`config.mk`:
```
export PLATFORM = asap7
export DESIGN_NAME = key_matrix_scan
export DESIGN_NICKNAME = d
export VERILOG_FILES = /design/src/rtl/key_matrix_scan.sv
export SDC_FILE = /design/constraint.sdc
export NUM_CORES = 1
export LEC_CHECK = 0
export ABC_AREA = 1
export BUFFER_PORTS_ARGS = -buffer_cell BUFx2_ASAP7_75t_R
export CAP_MARGIN = 20
export CORE_ASPECT_RATIO = 1.75
export CORE_MARGIN = 1.2
export CORE_UTILIZATION = 60
export CORNER = BC
export DETAILED_ROUTE_END_ITERATION = 8
export PLACE_DENSITY = 0.8
export SETUP_SLACK_MARGIN = 15.0
export SYNTH_ARGS = -nofsm -noshare
export SYNTH_HDL_FRONTEND = slang
export SYNTH_SLANG_ARGS = --single-unit
```
`constraint.sdc`:
```
# times in ps, capacitances in fF
create_clock -name clk -period 320 [get_ports clk]
set_clock_uncertainty 15 [all_clocks]
set_input_delay 16 -clock clk [delete_from_list [all_inputs] [get_ports clk]]
set_output_delay 16 -clock clk [all_outputs]
set_load 1 [all_outputs]
```
`src/rtl/key_matrix_scan.sv`:
```
// Row/column key-matrix scanner: drives one row at a time, debounces every key,
// and emits press/release events on a valid/ready port, stalling the scan rather than drop one.
module key_matrix_scan #(
  parameter int unsigned NUM_ROWS              = 4,
  parameter int unsigned NUM_ROWS_WIDTH        = 2,
  parameter int unsigned NUM_COLS              = 4,
  parameter int unsigned NUM_COLS_WIDTH        = 2,
  parameter int unsigned SCAN_DELAY            = 1000,
  parameter int unsigned SCAN_DELAY_WIDTH      = 10,
  parameter int unsigned DEBOUNCE_SCANS        = 4,
  parameter int unsigned DEBOUNCE_WIDTH        = 3,
  parameter bit          ROW_OUTPUT_ACTIVE_LOW = 1'b1,
  parameter bit          COL_INPUT_ACTIVE_LOW  = 1'b1
) (
  input  logic                         clk,
  input  logic                         i_rst_n,
  input  logic [NUM_COLS-1:0]          i_cols,
  output logic [NUM_ROWS-1:0]          o_rows,
  output logic [NUM_ROWS*NUM_COLS-1:0] o_keys,
  output logic                         o_key_valid,
  input  logic                         i_key_ready,
  output logic [NUM_ROWS_WIDTH-1:0]    o_key_row,
  output logic [NUM_COLS_WIDTH-1:0]    o_key_col,
  output logic                         o_key_pressed
);

  localparam int unsigned NUM_KEYS  = NUM_ROWS * NUM_COLS;
  localparam int unsigned KEY_IDX_W = NUM_ROWS_WIDTH + NUM_COLS_WIDTH;

  localparam logic [0:0] S_DWELL = 1'b0;
  localparam logic [0:0] S_EVAL  = 1'b1;

  logic [NUM_COLS-1:0]         r_sync1, r_sync2, r_sample;
  logic [0:0]                  r_state;
  logic [SCAN_DELAY_WIDTH-1:0] r_dwell;
  logic [NUM_ROWS_WIDTH-1:0]   r_row;
  logic [NUM_COLS_WIDTH-1:0]   r_col;
  logic [NUM_KEYS-1:0]         r_keys;
  logic [DEBOUNCE_WIDTH-1:0]   r_cnt [NUM_KEYS];
  logic                        r_valid;
  logic [NUM_ROWS_WIDTH-1:0]   r_ev_row;
  logic [NUM_COLS_WIDTH-1:0]   r_ev_col;
  logic                        r_ev_pressed;

  logic [NUM_COLS-1:0]       w_raw;
  logic [KEY_IDX_W-1:0]      w_key_idx;
  logic                      w_key_raw, w_key_state, w_differ, w_hit;
  logic                      w_eval, w_stall, w_load, w_last_col, w_last_dwell;
  logic [DEBOUNCE_WIDTH-1:0] w_cnt_inc;
  logic [NUM_ROWS_WIDTH-1:0] w_next_row;
  logic [NUM_ROWS-1:0]       w_row_onehot;

  assign w_raw        = COL_INPUT_ACTIVE_LOW ? ~r_sync2 : r_sync2;
  assign w_key_idx    = KEY_IDX_W'(r_row) * KEY_IDX_W'(NUM_COLS) + KEY_IDX_W'(r_col);
  assign w_key_raw    = r_sample[r_col];
  assign w_key_state  = r_keys[w_key_idx];
  assign w_cnt_inc    = r_cnt[w_key_idx] + 1'b1;
  assign w_differ     = w_key_raw != w_key_state;
  assign w_hit        = w_differ && (w_cnt_inc == DEBOUNCE_WIDTH'(DEBOUNCE_SCANS));
  assign w_eval       = r_state == S_EVAL;
  // A key that needs to emit while the previous event is still unaccepted freezes the scan.
  assign w_stall      = w_eval && w_hit && r_valid && !i_key_ready;
  assign w_load       = w_eval && w_hit && !w_stall;
  assign w_last_col   = r_col == NUM_COLS_WIDTH'(NUM_COLS - 1);
  assign w_last_dwell = r_dwell == SCAN_DELAY_WIDTH'(SCAN_DELAY - 1);
  assign w_next_row   = (r_row == NUM_ROWS_WIDTH'(NUM_ROWS - 1)) ? '0 : r_row + 1'b1;
  assign w_row_onehot = NUM_ROWS'(1) << r_row;

  assign o_rows        = ROW_OUTPUT_ACTIVE_LOW ? ~w_row_onehot : w_row_onehot;
  assign o_keys        = r_keys;
  assign o_key_valid   = r_valid;
  assign o_key_row     = r_ev_row;
  assign o_key_col     = r_ev_col;
  assign o_key_pressed = r_ev_pressed;

  always_ff @(posedge clk or negedge i_rst_n) begin
    if (!i_rst_n) begin
      r_sync1 <= {NUM_COLS{COL_INPUT_ACTIVE_LOW}};
      r_sync2 <= {NUM_COLS{COL_INPUT_ACTIVE_LOW}};
    end else begin
      r_sync1 <= i_cols;
      r_sync2 <= r_sync1;
    end
  end

  always_ff @(posedge clk or negedge i_rst_n) begin
    if (!i_rst_n) begin
      r_state  <= S_DWELL;
      r_dwell  <= '0;
      r_row    <= '0;
      r_col    <= '0;
      r_sample <= '0;
    end else if (r_state == S_DWELL) begin
      if (w_last_dwell) begin
        r_sample <= w_raw;
        r_col    <= '0;
        r_state  <= S_EVAL;
      end else begin
        r_dwell <= r_dwell + 1'b1;
      end
    end else if (!w_stall) begin
      if (w_last_col) begin
        r_row   <= w_next_row;
        r_dwell <= '0;
        r_state <= S_DWELL;
      end else begin
        r_col <= r_col + 1'b1;
      end
    end
  end

  always_ff @(posedge clk or negedge i_rst_n) begin
    if (!i_rst_n) begin
      r_keys <= '0;
      for (int unsigned i = 0; i < NUM_KEYS; i++) r_cnt[i] <= '0;
    end else if (w_eval && !w_stall) begin
      if (!w_differ) begin
        r_cnt[w_key_idx] <= '0;
      end else if (w_hit) begin
        r_keys[w_key_idx] <= w_key_raw;
        r_cnt[w_key_idx]  <= '0;
      end else begin
        r_cnt[w_key_idx] <= w_cnt_inc;
      end
    end
  end

  always_ff @(posedge clk or negedge i_rst_n) begin
    if (!i_rst_n) begin
      r_valid      <= 1'b0;
      r_ev_row     <= '0;
      r_ev_col     <= '0;
      r_ev_pressed <= 1'b0;
    end else if (w_load) begin
      r_valid      <= 1'b1;
      r_ev_row     <= r_row;
      r_ev_col     <= r_col;
      r_ev_pressed <= w_key_raw;
    end else if (r_valid && i_key_ready) begin
      r_valid <= 1'b0;
    end
  end

endmodule

```
`asap7_excerpts/config.mk`:
```
# Excerpt of asap7/config.mk
# The design's config.mk overrides what is set with ?=.
export DONT_USE_CELLS          = *x1p*_ASAP7* *xp*_ASAP7*
export DONT_USE_CELLS          += SDF* ICG*
export PLACE_DENSITY ?= 0.60
export MIN_ROUTING_LAYER       ?= M2
export MIN_CLK_ROUTING_LAYER   ?= M4
export MAX_ROUTING_LAYER       ?= M7
```
`asap7_excerpts/tech.lef`:
```
# Excerpt of asap7/lef/asap7_tech_1x_201209.lef
LAYER M2
  TYPE ROUTING ;
  DIRECTION HORIZONTAL ;
  WIDTH 0.018 ;
  PITCH 0.045 0.036 ;
END M2
LAYER M3
  TYPE ROUTING ;
  DIRECTION VERTICAL ;
  PITCH 0.036 ;
  WIDTH 0.018 ;
END M3
LAYER M4
  TYPE ROUTING ;
  DIRECTION HORIZONTAL ;
  PITCH 0.048 ;
  WIDTH 0.024 ;
END M4
LAYER M5
  TYPE ROUTING ;
  DIRECTION VERTICAL ;
  PITCH 0.048 ;
  WIDTH 0.024 ;
END M5
LAYER M6
  TYPE ROUTING ;
  DIRECTION HORIZONTAL ;
  PITCH 0.064 ;
  WIDTH 0.032 ;
END M6
LAYER M7
  TYPE ROUTING ;
  DIRECTION VERTICAL ;
  PITCH 0.064 ;
  WIDTH 0.032 ;
  TYPE ROUTING ;
  DIRECTION VERTICAL ;
END M7
# Excerpt of asap7/lef/asap7sc7p5t_28_R_1x_220121a.lef
SITE asap7sc7p5t
  CLASS CORE ;
  SIZE 0.054 BY 0.270 ;
END asap7sc7p5t
```
`asap7_excerpts/setRC.tcl`:
```
# Excerpt of asap7/setRC.tcl
# Resistance in kohm and capacitance in fF, per um of wire. Final timing uses extracted values instead.
set_layer_rc -layer M2 -resistance 4.62311E-02 -capacitance 1.84542E-01
set_layer_rc -layer M3 -resistance 3.63251E-02 -capacitance 1.53955E-01
set_layer_rc -layer M4 -resistance 2.03083E-02 -capacitance 1.89434E-01
set_layer_rc -layer M5 -resistance 1.93005E-02 -capacitance 1.71593E-01
set_layer_rc -layer M6 -resistance 1.18619E-02 -capacitance 1.76146E-01
set_layer_rc -layer M7 -resistance 1.25311E-02 -capacitance 1.47030E-01
set_wire_rc -signal -resistance 3.23151E-02 -capacitance 1.73323E-01
set_wire_rc -clock -resistance 5.13971E-02 -capacitance 1.44549E-01
```
`asap7_excerpts/cells.lib`:
```
/* An excerpt, not the whole library; the values are those that the flow read. Cells: for some kinds
   of gate, the type with the most total area after synthesis (run 1). Some cells of the worst setup
   path after synthesis (run 1) are included. Delay tables are given for some arcs of that path, cut
   to the rows and columns near its slews and loads. The other tables are samples, cut to their
   first index points. All files have the units and conditions of the first. Everything else is left
   out. */
/* asap7/lib/NLDM/asap7sc7p5t_AO_RVT_FF_nldm_211120.lib.gz */
library (asap7sc7p5t_AO_RVT_FF_nldm_211120) {
  delay_model : table_lookup;
  capacitive_load_unit (1,ff);
  leakage_power_unit : "1pW";
  time_unit : "1ps";
  voltage_unit : "1V";
  nom_temperature : 0;
  nom_voltage : 0.77;
  operating_conditions (PVT_0P77V_0C) {
    process : 1;
    temperature : 0;
    voltage : 0.77;
  }
  lu_table_template (delay_template_7x7_x1) {
    variable_1 : input_net_transition;
    variable_2 : total_output_net_capacitance;
  }
  cell (AOI21x1_ASAP7_75t_R) {
    area : 0.11664;
    pin (Y) {
      direction : output;
      function : "(!A1 * !B) + (!A2 * !B)";
      timing () {
        related_pin : "A2";
        timing_sense : negative_unate;
        timing_type : combinational;
        cell_rise (delay_template_7x7_x1) {
          index_1 ("10, 20");
          index_2 ("0.36, 0.72, 1.44, 2.88");
          values ( \
            "7.76555, 8.77546, 10.6628, 14.3608", \
            "9.39493, 10.5845, 12.7651, 16.7629" \
          );
        }
      }
    }
    pin (A1) {
      direction : input;
      capacitance : 1.23979;
    }
    pin (A2) {
      direction : input;
      capacitance : 1.08977;
    }
    pin (B) {
      direction : input;
      capacitance : 1.24162;
    }
  }
}
/* asap7/lib/NLDM/asap7sc7p5t_INVBUF_RVT_FF_nldm_220122.lib.gz */
library (asap7sc7p5t_INVBUF_RVT_FF_nldm_211120) {
  lu_table_template (delay_template_7x7_x1) {
    variable_1 : input_net_transition;
    variable_2 : total_output_net_capacitance;
  }
  cell (BUFx6f_ASAP7_75t_R) {
    area : 0.1458;
    pin (Y) {
      direction : output;
      function : "A";
      timing () {
        related_pin : "A";
        timing_sense : positive_unate;
        timing_type : combinational;
        cell_rise (delay_template_7x7_x1) {
          index_1 ("5, 10, 20, 40");
          index_2 ("11.52, 23.04");
          values ( \
            "15.8158, 21.211", \
            "17.3573, 22.7503", \
            "19.9247, 25.3504", \
            "23.5191, 28.9429" \
          );
        }
      }
    }
    pin (A) {
      direction : input;
      capacitance : 1.33316;
    }
  }
  cell (INVx5_ASAP7_75t_R) {
    area : 0.10206;
    pin (Y) {
      direction : output;
      function : "!A";
      timing () {
        related_pin : "A";
        timing_sense : negative_unate;
        timing_type : combinational;
        cell_rise (delay_template_7x7_x1) {
          index_1 ("40, 80");
          index_2 ("11.52, 23.04, 46.08");
          values ( \
            "19.1328, 27.262, 40.0194", \
            "25.7223, 36.6503, 53.0296" \
          );
        }
      }
    }
    pin (A) {
      direction : input;
      capacitance : 3.22842;
    }
  }
}
/* asap7/lib/NLDM/asap7sc7p5t_OA_RVT_FF_nldm_211120.lib.gz */
library (asap7sc7p5t_OA_RVT_FF_nldm_211120) {
  lu_table_template (delay_template_7x7_x1) {
    variable_1 : input_net_transition;
    variable_2 : total_output_net_capacitance;
  }
  cell (OAI21x1_ASAP7_75t_R) {
    area : 0.11664;
    leakage_power () {
      value : 91.5746;
    }
    pin (Y) {
      direction : output;
      function : "(!A1 * !A2) + (!B)";
      timing () {
        related_pin : "A2";
        timing_sense : negative_unate;
        timing_type : combinational;
        cell_rise (delay_template_7x7_x1) {
          index_1 ("5, 10, 20, 40");
          index_2 ("0.72, 1.44");
          values ( \
            "7.62249, 9.5004", \
            "8.79694, 10.7015", \
            "10.6223, 12.7978", \
            "13.2696, 15.9262" \
          );
        }
      }
    }
    pin (A1) {
      direction : input;
      capacitance : 1.23921;
    }
    pin (A2) {
      direction : input;
      capacitance : 1.07892;
    }
    pin (B) {
      direction : input;
      capacitance : 1.37889;
    }
  }
}
/* asap7/lib/NLDM/asap7sc7p5t_SIMPLE_RVT_FF_nldm_211120.lib.gz */
library (asap7sc7p5t_SIMPLE_RVT_FF_nldm_250407) {
  lu_table_template (delay_template_7x7) {
    variable_1 : input_net_transition;
    variable_2 : total_output_net_capacitance;
  }
  cell (NAND2x1_ASAP7_75t_R) {
    area : 0.08748;
    cell_leakage_power : 73.0228;
    leakage_power () {
      value : 73.0228;
    }
    pin (Y) {
      direction : output;
      function : "(!A) + (!B)";
    }
    pin (A) {
      direction : input;
      capacitance : 1.07898;
    }
    pin (B) {
      direction : input;
      capacitance : 1.08055;
    }
  }
  cell (NAND3x2_ASAP7_75t_R) {
    area : 0.2916;
    pin (Y) {
      direction : output;
      function : "(!A) + (!B) + (!C)";
      timing () {
        related_pin : "B";
        timing_sense : negative_unate;
        timing_type : combinational;
        cell_rise (delay_template_7x7) {
          index_1 ("10, 20, 40");
          index_2 ("1.44, 2.88, 5.76, 11.52");
          values ( \
            "11.0239, 13.1191, 17.1879, 25.0688", \
            "14.1097, 16.4455, 20.5428, 28.4469", \
            "18.7336, 21.7182, 26.8286, 35.367" \
          );
        }
      }
    }
    pin (A) {
      direction : input;
      capacitance : 2.8911;
    }
    pin (B) {
      direction : input;
      capacitance : 2.82094;
    }
    pin (C) {
      direction : input;
      capacitance : 2.6173;
    }
  }
  cell (NOR2x1_ASAP7_75t_R) {
    area : 0.08748;
    cell_leakage_power : 45.8729;
    leakage_power () {
      value : 45.8729;
    }
    pin (Y) {
      direction : output;
      function : "(!A * !B)";
    }
    pin (A) {
      direction : input;
      capacitance : 1.08944;
    }
    pin (B) {
      direction : input;
      capacitance : 1.10419;
    }
  }
  cell (NOR2x2_ASAP7_75t_R) {
    area : 0.1458;
    pin (Y) {
      direction : output;
      function : "(!A * !B)";
      timing () {
        related_pin : "A";
        timing_sense : negative_unate;
        timing_type : combinational;
        cell_fall (delay_template_7x7) {
          index_1 ("20, 40, 80");
          index_2 ("1.44, 2.88");
          values ( \
            "10.7156, 13.02", \
            "13.7775, 16.8085", \
            "17.9366, 21.8517" \
          );
        }
      }
    }
    pin (A) {
      direction : input;
      capacitance : 2.10831;
    }
    pin (B) {
      direction : input;
      capacitance : 2.22658;
    }
  }
}
/* asap7/lib/NLDM/asap7sc7p5t_SEQ_RVT_FF_nldm_220123.lib */
library (asap7sc7p5t_SEQ_RVT_FF_nldm_220123) {
  power_lut_template (passive_power_template_7x1) {
    variable_1 : input_transition_time;
  }
  cell (DFFASRHQNx1_ASAP7_75t_R) {
    area : 0.37908;
    leakage_power () {
      value : 190.671;
    }
    pin (QN) {
      direction : output;
      function : "IQN";
    }
    pin (CLK) {
      direction : input;
      capacitance : 0.503152;
      internal_power () {
        when : "(!D * !RESETN * !SETN * !QN)";
        rise_power (passive_power_template_7x1) {
          index_1 ("5, 10, 20");
          values ( \
            "0.3345, 0.32966, 0.324972" \
          );
        }
      }
    }
    pin (D) {
      direction : input;
      capacitance : 0.623429;
    }
    pin (RESETN) {
      direction : input;
      capacitance : 0.802909;
    }
    pin (SETN) {
      direction : input;
      capacitance : 1.16446;
    }
    ff (IQN,IQNN) {
      clear : "!SETN";
      clocked_on : "CLK";
      next_state : "!D";
      preset : "!RESETN";
    }
  }
}
```
# Word level (Yosys, flattened, before mapping)

Index checks and enable logic that the tools add are counted.

Latch bits: 0
Memories: 0
Word-level logic and storage cells: 103
RAM bits: 0
Memory bits (read-only): 0
Flip-flop bits (word level): 97

Shifts and indexed selects: 1
Magnitude comparators: 5
Multipliers: 0
Div/mod/pow operators: 0
Mux-type cells: 30
Reduce and logical (&&, ||, !) cells: 18
Bitwise logic cells: 7
Add/sub/neg operators: 5
Equality and inequality tests: 9

Operators with widths:

| kind                    | number |
|---|---|
| $mux W48                | 2 |
| $and A48 B48 Y48        | 1 |
| $bwmux W48              | 1 |
| $not A48 Y48            | 1 |
| $mux W10                | 4 |
| $bwmux W16              | 1 |
| $bmux W3 S4             | 1 |
| $demux W3 S4            | 1 |
| $reduce_and A3 Y1       | 4 |
| $add A10 B1 Y10 const B | 1 |
| $eq A10 B10 Y1 const B  | 1 |
| $mux W2                 | 5 |
| $logic_and A1 B1 Y1     | 9 |
| $mux W1                 | 9 |
| $mux W3                 | 3 |
| $not A4 Y4              | 2 |
| $ne A2 B2 Y1 const B    | 3 |
| $ge A5 B5 Y1 const B    | 1 |
| $lt A4 B5 Y1 const B    | 1 |
| $lt A5 B1 Y1 const B    | 1 |
| $not A4 Y5              | 1 |
| $add A2 B1 Y2 const B   | 2 |
| $add A4 B2 Y4           | 1 |
| $bmux W1 S4             | 1 |
| 14 further kinds        | 18 |

# Depth between registers and ports, before layout

Gate-level depths: netlist (run 1).

Word-level depth: 14
Mapped depth: 16
Depth with buffers taken out: 12

# Worst setup path after synthesis (run 1)

OpenSTA, ideal clock, no wires.

Kind: reg-to-reg
Start: register r_col[0]
End: register r_row[0]
Data required time: 289.9 ps
Data arrival time: 275.8 ps
Library setup time: 15.1 ps
Buffers on the path: 4
Cell stages (with the launch flop): 16
Setup slack: 14.1 ps
Path through: DFFASRHQNx1 > INVx5 > BUFx4f > NOR2x1 > OAI21x1 > AOI21x1 > NOR2x1 > NAND2x1 > NAND3x2 > NOR2x2 > BUFx6f > AOI21x1 > BUFx6f > BUFx12f > AOI21x1 > NOR2x1

Longest elaborated chain between the ends: 13
Elaborated cells between the ends (all ways): 19
Those cells by class: add/sub: 2; eq/ne: 3; mux: 7; bitwise: 2; reduce/logical: 5

RTL lines:

| element                                    | line | text |
|---|---|---|
| start: declaration                         | 37   | `logic [NUM_COLS_WIDTH-1:0] r_col;` |
| start signal: assignment                   | 107  | `r_col <= r_col + 1'b1;` |
| $add A4 B2 Y4                              | 54   | `assign w_key_idx = KEY_IDX_W'(r_row) * KEY_IDX_W'(NUM_COLS) + KEY_IDX_W'(r_col);` |
| $not A4 Y5 (not written as such)           | 57   | `assign w_cnt_inc = r_cnt[w_key_idx] + 1'b1;` |
| $bmux W3 S4                                | 57   |  |
| $mux W3 (not written as such) (2 in a row) | 57   |  |
| $add A3 B1 Y3                              | 57   |  |
| $eq A3 B3 Y1                               | 59   | `assign w_hit = w_differ && (w_cnt_inc == DEBOUNCE_WIDTH'(DEBOUNCE_SCANS));` |
| $logic_and A1 B1 Y1                        | 59   |  |
| $logic_and A1 B1 Y1 (3 in a row)           | 62   | `assign w_stall = w_eval && w_hit && r_valid && !i_key_ready;` |
| $not A1 Y1 (no line)                       | --   |  |
| $reduce_and A3 Y1 (no line) *              | --   |  |
| end signal: assignment                     | 103  | `r_row <= w_next_row;` |
| end: declaration                           | 36   | `logic [NUM_ROWS_WIDTH-1:0] r_row;` |

Every way passes the cells marked *; elsewhere a longest branch is shown, timed or not. The select of a mux whose other input is x is not followed.
A chain may end at the register's enable or synchronous reset.

# Worst setup path after layout (run 1)

Start: register r_col[0]
End: register r_cnt[35] (netlist name)

Longest elaborated chain between the ends: 13
Elaborated cells between the ends (all ways): 28
Those cells by class: add/sub: 2; order compare: 2; eq/ne: 2; mux: 12; bitwise: 3; reduce/logical: 7

RTL lines:

| element                                    | line | text |
|---|---|---|
| $add A4 B2 Y4                              | 54   |  |
| $not A4 Y5 (not written as such)           | --   |  |
| $bmux W3 S4                                | 57   |  |
| $mux W3 (not written as such) (2 in a row) | 57   |  |
| $add A3 B1 Y3                              | 57   |  |
| $eq A3 B3 Y1                               | 59   |  |
| $logic_and A1 B1 Y1                        | 59   |  |
| $logic_and A1 B1 Y1 (3 in a row)           | 62   |  |
| $logic_not A1 Y1                           | 116  | `end else if (w_eval && !w_stall) begin` |
| $logic_and A1 B1 Y1                        | 116  |  |
| end signal: indexed assignment             | 123  | `r_cnt[w_key_idx] <= w_cnt_inc;` |
| end: declaration                           | 39   | `logic [DEBOUNCE_WIDTH-1:0] r_cnt [NUM_KEYS];` |

Several ways; a longest one is shown, not always the timed one. The select of a mux whose other input is x is not followed.

# Use of the excerpt's cells after synthesis (run 1)

Instances and area:

| cell type                     | number | total area (sq um) |
|---|---|---|
| DFFASRHQNx1                   | 97     | 36.771 |
| OAI21x1                       | 89     | 10.381 |
| NOR2x1                        | 107    | 9.360 |
| NAND2x1                       | 95     | 8.311 |
| AOI21x1                       | 29     | 3.383 |
| BUFx6f                        | 10     | 1.458 |
| NOR2x2                        | 6      | 0.875 |
| NAND3x2                       | 1      | 0.292 |
| INVx5                         | 1      | 0.102 |
| types not in the excerpt (25) | 305    | 28.402 |
| all cells                     | 740    | 99.334 |

# Slew, load and delay along the worst setup path after synthesis (run 1)

OpenSTA, ideal clock, no wires.

Kind: reg-to-reg
Launch clock arrival: 0.0 ps

Arcs:

| cell type   | timing arc | edge in and out | input transition (ps) | output load (fF) | arc delay (ps) |
|---|---|---|---|---|---|
| DFFASRHQNx1 | CLK->QN    | rise->fall      | 0.0                   | 9.14             | 64.0 |
| INVx5       | A->Y       | fall->rise      | 55.9                  | 12.33            | 22.4 |
| BUFx4f      | A->Y       | rise->rise      | 28.0                  | 11.02            | 24.0 |
| NOR2x1      | B->Y       | rise->fall      | 19.9                  | 1.08             | 10.1 |
| OAI21x1     | A2->Y      | fall->rise      | 12.8                  | 1.09             | 10.3 |
| AOI21x1     | A2->Y      | rise->fall      | 13.8                  | 1.10             | 8.3 |
| NOR2x1      | B->Y       | fall->rise      | 13.0                  | 1.08             | 9.0 |
| NAND2x1     | A->Y       | rise->fall      | 11.6                  | 4.46             | 14.7 |
| NAND3x2     | B->Y       | fall->rise      | 23.1                  | 3.17             | 17.7 |
| NOR2x2      | A->Y       | rise->fall      | 20.8                  | 2.41             | 12.4 |
| BUFx6f      | A->Y       | fall->fall      | 13.5                  | 8.49             | 17.4 |
| AOI21x1     | A2->Y      | fall->rise      | 10.7                  | 1.33             | 10.5 |
| BUFx6f      | A->Y       | rise->rise      | 17.6                  | 14.10            | 20.5 |
| BUFx12f     | A->Y       | rise->rise      | 17.7                  | 12.85            | 17.5 |
| AOI21x1     | A2->Y      | rise->fall      | 11.4                  | 1.09             | 7.9 |
| NOR2x1      | A->Y       | fall->rise      | 18.1                  | 0.62             | 9.1 |

Data arrival time: 275.8 ps
Data required time: 289.9 ps
Setup slack: 14.1 ps

==> results of run 1 <==
per-stage QoR:
| step | setup slack [ps] | std cells |
|---|---|---|
| 2_1_floorplan | 15.8 | 836 |
| 3_3_place_gp | 6.41 | 995 |
| 3_5_place_dp | 3.59 | 995 |
| 4_1_cts | 13.1 | 1041 |
| 5_1_grt | 10.4 | 1063 |
| 6_report | 14.3 | 1063 |
sequential cells by signal, summed over array words and instances (netlist names):
name	cells
o_key_col	2
o_key_pressed	1
o_key_row	2
o_key_valid	1
o_keys	16
r_cnt	48
r_col	2
r_dwell	10
r_row	2
r_sample	4
r_state	1
r_sync1	4
r_sync2	4
worst max-delay path by stage:
stage | end | depth (start not counted) | startpoint | slack [ps]
floorplan | r_row[0]$_DFFE_PN0P_ | 15 | r_col[0]$_DFFE_PN0P_ | 16
global placement | r_cnt[12]$_DFFE_PN0P_ | 13 | r_col[0]$_DFFE_PN0P_ | 6
detailed placement | r_cnt[16]$_DFFE_PN0P_ | 13 | r_col[0]$_DFFE_PN0P_ | 4
CTS | o_keys[9]$_DFFE_PN0P_ | 16 | r_col[0]$_DFFE_PN0P_ | 13
global route | r_cnt[25]$_DFFE_PN0P_ | 13 | r_col[0]$_DFFE_PN0P_ | 10
finish | r_cnt[35]$_DFFE_PN0P_ | 13 | r_col[0]$_DFFE_PN0P_ | 14
cell families (layout without fill, tap and decap cells):
family	after synthesis	count (layout)	synth area share [%]
buffers and inverters	164	266	11.0
DFF	97	97	37.0
AOI/OAI and AO/OA	155	156	17.7
and+or+nand+nor	320	320	33.7
other	1	97	0.0440
xor gates and xnor gates	3	3	0.484
power by group:
| group | total, uW | internal [uW] | switching, uW |
|---|---|---|---|
| clock network | 269 | 87.6 | 181 |
| registers | 296 | 295 | 0.576 |
| logic | 30.0 | 7.12 | 22.8 |
| total | 595 | 390 | 205 |
critical path, cell delays in order, from the launching register on:
cell         delay, ps
DFFASRHQNx1         51
BUFx6f              20
INVx8               10
BUFx12f             17
NOR2x1               8
OAI21x1              9
AOI21x1             12
NOR2x1              14
NAND2x1             14
XOR2x2              30
AND2x6              27
NAND2x1             28
NAND3x1             12
NAND2x1              9
metal layers:
layer	vias to the layer above	part of all wire (%)	track usage, %	wire (um)
M7	-	0	0	0
M6	0	0	0	0
M5	0	3.1	2.66	67
M4	54	7.0	1.73	152
M3	371	61	26.7	1320
M2	3904	29	20.2	617
M1	2617	-	-	-
cells in the final DEF (no fill, tap or decap), drive strengths merged, types with 15 or more instances in the layout:
| cell | count |
|---|---|
| NAND2 | 100 |
| OA21 | 18 |
| INV | 132 |
| DFFASRHQN | 97 |
| AOI21 | 29 |
| BUF | 132 |
| NAND3 | 52 |
| AO21 | 15 |
| TIEHI | 97 |
| AND4 | 16 |
| AND2 | 22 |
| OAI21 | 89 |
| NOR2 | 113 |
area by class of cell:
class,count,area share (%)
Timing Repair Buffer,123,10.5
Inverter,127,4.93
Tap cell,124,3.08
Multi-Input combinational cell,479,44.7
Tie cell,97,3.62
Clock buffer,9,0.784
Sequential cell,97,31.4
Clock inverter,7,0.995
timing repair:
action                                  CTS  global route
hold buffers                             25             0
endpoints found under the setup margin   78            78
pin swaps                                 0            10
resized for setup                         1            44
setup buffers                             5            12
gates cloned                              0            10
hold endpoints to repair                103             0
==> flow_metrics.env, run 1 <==
export IMPL_status="finished clean"
export IMPL_setup_tns_ps=0
export IMPL_grt_pass1_vias=6635
export IMPL_wire_per_inst_um=2.03
export IMPL_fin_total_pwr_uw=595
export IMPL_root_buffer="BUFx4"
export IMPL_first_pass_iters=4
export IMPL_insertion_delay_ps=52
export IMPL_avgViaCountPerCell=6.53
export IMPL_drv_cap=0
export IMPL_synth_cell_types=34
export IMPL_detail_route_antenna_nets=0
export IMPL_crit_required_ps=342
export IMPL_htreeDepth=3
export IMPL_core_area_um2=162
export IMPL_fin_crit_ps=306
export IMPL_rr_startpoint="r_col[0]$_DFFE_PN0P_"
export IMPL_drv_slew=0
export IMPL_multiInputGateArea_um2=52.4
export IMPL_cp_start_kind="register"
export IMPL_ir_drop_mv=2.43
export IMPL_port_buffers=32
export IMPL_gp_congestion=0.585
export IMPL_final_core_util_pct=72.4
export IMPL_synthTopCellsByArea="DFFASRHQNx1 (37%), OAI21x1 (10%), NOR2x1 (9.4%), NAND2x1 (8.4%), NAND3x1 (8.2%)"
export IMPL_ys_flop_type="DFFASRHQNx1"
export IMPL_crit_path_end_kind="register"
export IMPL_fin_crit_sh_pct=95.5
export IMPL_synth_area_um2=99.3
export IMPL_drt_wl_total_um=2160
export IMPL_yosysTopAreaCell="DFFASRHQNx1"
export IMPL_cp_max_fo=16
export IMPL_drc=0
export IMPL_syn_to_final_growth_pct=18.0
export IMPL_fill_cells=798
export IMPL_initial_core_util_pct=61.4
export IMPL_cts_tree="done"
export IMPL_place_area_um2=109
export IMPL_path_class="reg -> reg"
export IMPL_setup_viol=0
export IMPL_synthArstFlopShare_pct=100
export IMPL_drt_iter0_markers=201
export IMPL_rr_worst_depth=13
export IMPL_ys_ff_latch=97
export IMPL_syn_area_per_cell_um2=0.134
export IMPL_dr_total_vias=6946
export IMPL_worst_hold_path_type="in -> async"
export IMPL_rsz0062_at_grt="yes"
export IMPL_antenna_cells=0
export IMPL_hold_ws_ps=4.14
export IMPL_p_per_area_nw_per_um2=5070
export IMPL_overflow=0
export IMPL_final_nets=941
export IMPL_synth_common_cells="INVx1 (120), NOR2x1 (107), DFFASRHQNx1 (97), NAND2x1 (95), OAI21x1 (89)"
export IMPL_dp_hpwl_um=1580
export IMPL_yosys_warnings=1
export IMPL_grt_max_degree=59
export IMPL_ctsLongestPathBuffers=2
export IMPL_syn_inst=740
export IMPL_r2r_slack_ps=14
export IMPL_dieArea_um2=235
export IMPL_hold_viol=0
export IMPL_track_usage_pct=10.8
export IMPL_ys_seq_area_share_pct=37.0
export IMPL_final_area_um2=117
export IMPL_io_pins=33
export IMPL_seqCellArea_um2=36.8
export IMPL_r2r_end="r_cnt[35]$_DFFE_PN0P_"
export IMPL_synth_largest_type_area_fraction_pct=37.0
export IMPL_cts_buffers=9
export IMPL_fmax_mhz=3270
export IMPL_cts_sinks=97
export IMPL_die_w_um=12.1
export IMPL_cts_reportedPaths_clkPinSlew_ps=23
export IMPL_die_h_um=19.4
export IMPL_leakage_uw=0.0710
export IMPL_yosysMostFrequentCell="INVx1"
export IMPL_placementRows=62
export IMPL_drive_above_1_share_pct=22.9
export IMPL_grt_first_pass_wirelength_um=3300
export IMPL_slew_headroom_pct=51.1
export IMPL_arrival_ps=327
export IMPL_tightest_slew_ps=157
No activity file was read; power rests on OpenSTA's default activity.
==> run 2: changes to the inputs <==
--- a/config.mk
+++ b/config.mk
@@ -10,10 +10,10 @@
 export CAP_MARGIN = 20
 export CORE_ASPECT_RATIO = 1.75
 export CORE_MARGIN = 1.2
-export CORE_UTILIZATION = 60
+export CORE_UTILIZATION = 50
 export CORNER = BC
 export DETAILED_ROUTE_END_ITERATION = 8
-export PLACE_DENSITY = 0.8
+export PLACE_DENSITY = 0.69
 export SETUP_SLACK_MARGIN = 15.0
 export SYNTH_ARGS = -nofsm -noshare
 export SYNTH_HDL_FRONTEND = slang
==> flow_metrics.env, run 2 (synthesized netlist as in run 1, its figures left out) <==
export IMPL_status="finished clean"
export IMPL_cts_buffers=9
export IMPL_first_pass_iters=4
export IMPL_crit_required_ps=342
export IMPL_initial_core_util_pct=51.1
export IMPL_gp_congestion=0.617
export IMPL_slew_headroom_pct=48.0
export IMPL_track_usage_pct=9.88
export IMPL_path_class="reg -> reg"
export IMPL_p_per_area_nw_per_um2=5340
export IMPL_fmax_mhz=3290
export IMPL_final_core_util_pct=60.1
export IMPL_setup_tns_ps=0
export IMPL_htreeDepth=3
export IMPL_dpl_cell_count=1004
export IMPL_hold_viol=0
export IMPL_mostFrequentLayoutCells="INVx1 (119), DFFASRHQNx1 (97), TIEHIx1 (97)"
export IMPL_overflow=0
export IMPL_finalNonFillerCells=1067
export IMPL_place_ws_ps=3.04
export IMPL_port_buffers=32
export IMPL_die_h_um=21.0
export IMPL_final_nets=933
export IMPL_cp_top_family="compound AO/OA/AOI/OAI gates"
export IMPL_fill_cells=1053
export IMPL_insertion_delay_ps=51
export IMPL_grt_pass1_vias=6559
export IMPL_worst_hold_path_type="in -> reg"
export IMPL_die_w_um=13.1
export IMPL_dr_total_vias=6894
export IMPL_regMostFlops="r_cnt"
export IMPL_path_cells="BUFx5 > NAND2x1 > INVx1 > OAI21x1 > AOI21x1 > NOR2x1 > NAND2x1 > XOR2x2 > AO31x2 > BUFx6f > OAI21x1 > NAND2x1"
export IMPL_drt_iter0_markers=122
export IMPL_core_area_um2=194
export IMPL_fin_crit_sh_pct=94.9
export IMPL_final_common_cell="INVx1"
export IMPL_dp_hpwl_um=1610
export IMPL_largest_register_ffs=48
export IMPL_worst_slack_ps=16.4
export IMPL_cpMostUsedCell="NAND2x1"
export IMPL_rsz0062_at_grt="yes"
export IMPL_wire_per_inst_um=2.06
export IMPL_ir_drop_mv=3.09
export IMPL_fin_crit_ps=304
export IMPL_setup_viol=0
export IMPL_cp_start_kind="register"
export IMPL_grt_first_pass_wirelength_um=3390
export IMPL_arrival_ps=325
export IMPL_avgViaCountPerCell=6.46
export IMPL_drt_wl_total_um=2200
export IMPL_ctsLongestPathBuffers=2
export IMPL_cts_sinks=97
export IMPL_final_area_um2=117
export IMPL_cp_max_fo=16
export IMPL_drv_cap=0
export IMPL_multiInputGateArea_um2=52.6
export IMPL_root_buffer="BUFx4"
export IMPL_io_pins=33
export IMPL_syn_to_final_growth_pct=17.6
export IMPL_grt_max_degree=72
export IMPL_crit_path_end_kind="register"
export IMPL_cts_reportedPaths_clkPinSlew_ps=23
export IMPL_cts_tree="done"
export IMPL_place_area_um2=109
export IMPL_drc=0
export IMPL_antenna_cells=0
export IMPL_slowest_stage="DFFASRHQNx1"
export IMPL_drive_above_1_share_pct=22.7
export IMPL_placementRows=68
export IMPL_dieArea_um2=275
export IMPL_cp_buffers_inverters=3
export IMPL_detail_route_antenna_nets=0
export IMPL_slowest_delay_ps=49
export IMPL_seqCellArea_um2=36.8
export IMPL_leakage_uw=0.0695
export IMPL_drv_slew=0
export IMPL_tightest_slew_ps=166
==> run 2: cell types whose count changed in the layout (fill, tap and decap cells not counted), moves of 3 or more <==
| cell | previous run | this run |
|---|---|---|
| BUFx3 | 34 | 25 |
| NOR2x1 | 102 | 96 |
| NOR2x2 | 11 | 17 |
| BUFx10 | 4 | 1 |
| BUFx8 | 0 | 3 |
| INVx5 | 4 | 1 |
| NAND2x1 | 90 | 93 |
==> run 2: metal layers <==
| metal | part of all wire (%) | wire length, um | track usage, % | up-vias |
|---|---|---|---|---|
| M1 | - | - | - | 2600 |
| M2 | 31 | 673 | 18.9 | 3905 |
| M3 | 59 | 1300 | 23.9 | 341 |
| M4 | 6.5 | 144 | 1.36 | 44 |
| M5 | 3.0 | 67 | 2.60 | 2 |
| M6 | 0 | 0 | 0 | 2 |
| M7 | 0.55 | 12 | 0.476 | - |
==> run 2: report_power, final <==
part	switching (uW)	leakage (uW)	internal (uW)
sequential	0.560	0.0106	295
combinational	22.5	0.0573	8.60
clock	160	0.00155	136
total	184	0.0695	440
==> run 2: worst register-to-register path, delay by kind of cell, from the launching register on <==
| kind | cells | stage delay (ps) |
|---|---|---|
| AOI/OAI and AO/OA | 4 | 68 |
| buffers and inverters | 3 | 65 |
| and+or+nand+nor | 4 | 61 |
| DFF | 1 | 49 |
| xor gates and xnor gates | 1 | 33 |
==> run 2: stage by stage <==
step / power [uW] / hold slack [ps]
3_3_place_gp: 330 / 2.20
5_1_grt: 640 / 4.18
2_1_floorplan: 316 / -24.8
3_5_place_dp: 330 / 2.21
6_report: 624 / 4.91
4_1_cts: 625 / 1.59
==> run 2: layout make-up <==
class / instances / area share (%)
Tap cell: 136 / 3.39
Clock buffer: 13 / 1.44
Clock inverter: 3 / 0.212
Sequential cell: 97 / 31.5
Multi-Input combinational cell: 480 / 45.1
Timing Repair Buffer: 113 / 9.75
Timing Repair inverter: 1 / 0.0874
Tie cell: 97 / 3.63
Inverter: 127 / 4.95
==> run 2: repair_timing <==
item	4_1_cts	5_1_grt
endpoints found under the hold margin	32	0
setup buffers	3	9
hold buffers	25	0
gates resized for setup	18	40
pin swaps	2	15
gates cloned	4	6
setup endpoints to repair	76	80
==> run 2: worst paths after layout <==
path	slack, ps	depth (start not counted)	from	to
worst max-delay path	16	12	r_col[0]$_DFFE_PN0P_	r_cnt[17]$_DFFE_PN0P_
worst min-delay path	5	6	i_cols[1]	r_sync1[1]$_DFF_PN1_
worst max register to register	16	12	r_col[0]$_DFFE_PN0P_	r_cnt[17]$_DFFE_PN0P_
worst min register to register	15	1	r_sync1[1]$_DFF_PN1_	r_sync2[1]$_DFF_PN1_
max in group asynchronous	221	5	i_rst_n	r_sync2[1]$_DFF_PN1_
min in group asynchronous	7	5	i_rst_n	r_cnt[4]$_DFFE_PN0P_
==> run 3: changes to the inputs <==
--- a/config.mk
+++ b/config.mk
@@ -13,7 +13,7 @@
 export CORE_UTILIZATION = 50
 export CORNER = BC
 export DETAILED_ROUTE_END_ITERATION = 8
-export PLACE_DENSITY = 0.69
+export PLACE_DENSITY = 0.81
 export SETUP_SLACK_MARGIN = 15.0
 export SYNTH_ARGS = -nofsm -noshare
 export SYNTH_HDL_FRONTEND = slang
==> flow_metrics.env, run 3 (synthesized netlist as in run 1, its figures left out) <==
export IMPL_finalNonFillerCells=1083
export IMPL_drv_slew=0
export IMPL_grt_pass1_vias=6485
export IMPL_fin_crit_sh_pct=96.1
export IMPL_cts_reportedPaths_clkPinSlew_ps=25
export IMPL_regMostFlops="r_cnt"
export IMPL_die_w_um=13.1
export IMPL_port_buffers=32
export IMPL_fmax_mhz=3250
export IMPL_arrival_ps=330
export IMPL_wire_per_inst_um=1.98
export IMPL_hold_ws_ps=3.86
export IMPL_slowest_stage="DFFASRHQNx1"
export IMPL_grt_first_pass_wirelength_um=3290
export IMPL_ctsLongestPathBuffers=2
export IMPL_setup_tns_ps=0
export IMPL_insertion_delay_ps=53
export IMPL_cp_startpoint="r_col[0]$_DFFE_PN0P_"
export IMPL_ir_drop_mv=2.92
export IMPL_hold_viol=0
export IMPL_detail_route_antenna_nets=0
export IMPL_slowest_delay_ps=49
export IMPL_drv_cap=0
export IMPL_cts_sinks=97
export IMPL_first_pass_iters=4
export IMPL_status="finished clean"
export IMPL_dieArea_um2=275
export IMPL_avgViaCountPerCell=6.42
export IMPL_worst_hold_path_type="in -> reg"
export IMPL_dpl_cell_count=1007
export IMPL_mostFrequentLayoutCells="INVx1 (119), NOR2x1 (98), DFFASRHQNx1 (97), TIEHIx1 (97)"
export IMPL_rr_startpoint="r_col[0]$_DFFE_PN0P_"
export IMPL_dp_hpwl_um=1560
export IMPL_htreeDepth=3
export IMPL_hold_start="i_cols[1]"
export IMPL_root_buffer="BUFx4"
export IMPL_slew_headroom_pct=65.9
export IMPL_cp_start_kind="register"
export IMPL_cts_tree="done"
export IMPL_crit_required_ps=342
export IMPL_largest_register_ffs=48
export IMPL_initial_core_util_pct=51.1
export IMPL_fin_total_pwr_uw=598
export IMPL_drt_wl_total_um=2150
export IMPL_antenna_cells=0
export IMPL_syn_to_final_growth_pct=19.4
export IMPL_fill_cells=977
export IMPL_fin_crit_ps=308
export IMPL_drc=0
export IMPL_overflow=0
export IMPL_drive_above_1_share_pct=24.2
export IMPL_placementRows=68
export IMPL_grt_max_degree=59
export IMPL_core_area_um2=194
export IMPL_setup_viol=0
export IMPL_die_h_um=21.0
export IMPL_cts_buffers=9
export IMPL_tightest_slew_ps=109
export IMPL_leakage_uw=0.0723
export IMPL_path_class="reg -> reg"
export IMPL_multiInputGateArea_um2=52.5
export IMPL_cpMostUsedCell="NOR2x1"
export IMPL_p_per_area_nw_per_um2=5040
export IMPL_crit_path_end_kind="register"
export IMPL_dr_total_vias=6951
export IMPL_track_usage_pct=9.60
export IMPL_drt_iter0_markers=128
export IMPL_cp_max_fo=15
export IMPL_gp_congestion=0.639
export IMPL_io_pins=33
export IMPL_final_nets=949
export IMPL_path_cells="BUFx10 > BUFx12f > NOR2x1 > OAI21x1 > AOI21x1 > NOR2x1 > NAND2x2 > NAND2x1 > NOR2x1 > AO31x2 > BUFx3 > OAI21x1 > NAND2x1"
export IMPL_seqCellArea_um2=36.8
export IMPL_final_common_cell="INVx1"
export IMPL_rsz0062_at_grt="yes"
[run 3: final timing paths]
| path | to | slack, ps | depth (start not counted) |
|---|---|---|---|
| min | r_sync1[1]$_DFF_PN1_ | 4 | 6 |
| min reg2reg | r_sync2[2]$_DFF_PN1_ | 17 | 1 |
| max | r_cnt[7]$_DFFE_PN0P_ | 12 | 13 |
| min in group asynchronous | o_key_valid$_DFFE_PN0P_ | 10 | 6 |
| max reg2reg | r_cnt[7]$_DFFE_PN0P_ | 12 | 13 |
| max in group asynchronous | r_sync2[0]$_DFF_PN1_ | 234 | 6 |
[run 3: stage by stage]
stage          setup slack [ps]  cell area (um^2)  utilization, %
5_1_grt                    5.62               119            61.0
2_1_floorplan              15.8               104               -
3_3_place_gp               6.71               109            56.1
3_5_place_dp               5.30               109            56.1
6_report                   12.4               119            61.0
4_1_cts                    15.5               114            58.5
[run 3: final cells by class]
class | count | area share, %
clock buffer | 10 | 0.922
clock inverter | 6 | 0.676
inverter | 127 | 4.92
multi-input combinational | 478 | 44.2
sequential | 97 | 31.0
tap | 136 | 3.34
tie | 97 | 3.58
timing repair buffer | 131 | 11.0
timing repair inverter | 1 | 0.270
[run 3: worst max-delay path: cells and delay by family (launching register included)]
family	cells	cell delay (ps)
compound gates	4	54
buf+inv	3	74
flops	1	49
simple gates	6	83
[run 3: report_power, final]
part | switching (uW) | total [uW] | internal [uW] | leakage [uW]
clock network | 175 | 272 | 96.6 | 0.00131
logic | 22.6 | 30.2 | 7.59 | 0.0603
registers | 0.532 | 296 | 295 | 0.0106
total | 198 | 598 | 399 | 0.0723
[run 3: timing repair]
item                                    CTS  global route
hold endpoints to repair                 57             6
pin swaps                                 2            18
setup buffers                             3            26
hold buffers                             25             1
endpoints found under the setup margin   81            78
gates cloned                              2             3
gates resized for setup                  13            36
[run 3: routing by layer]
| metal | GRT usage, % | part of all wire (%) | wire (um) |
|---|---|---|---|
| M4 | 1.52 | 8.1 | 173 |
| M5 | 3.42 | 4.4 | 94 |
| M6 | 0 | 0 | 0 |
| M3 | 23.0 | 59 | 1270 |
| M7 | 0 | 0 | 0 |
| M2 | 17.9 | 28 | 606 |
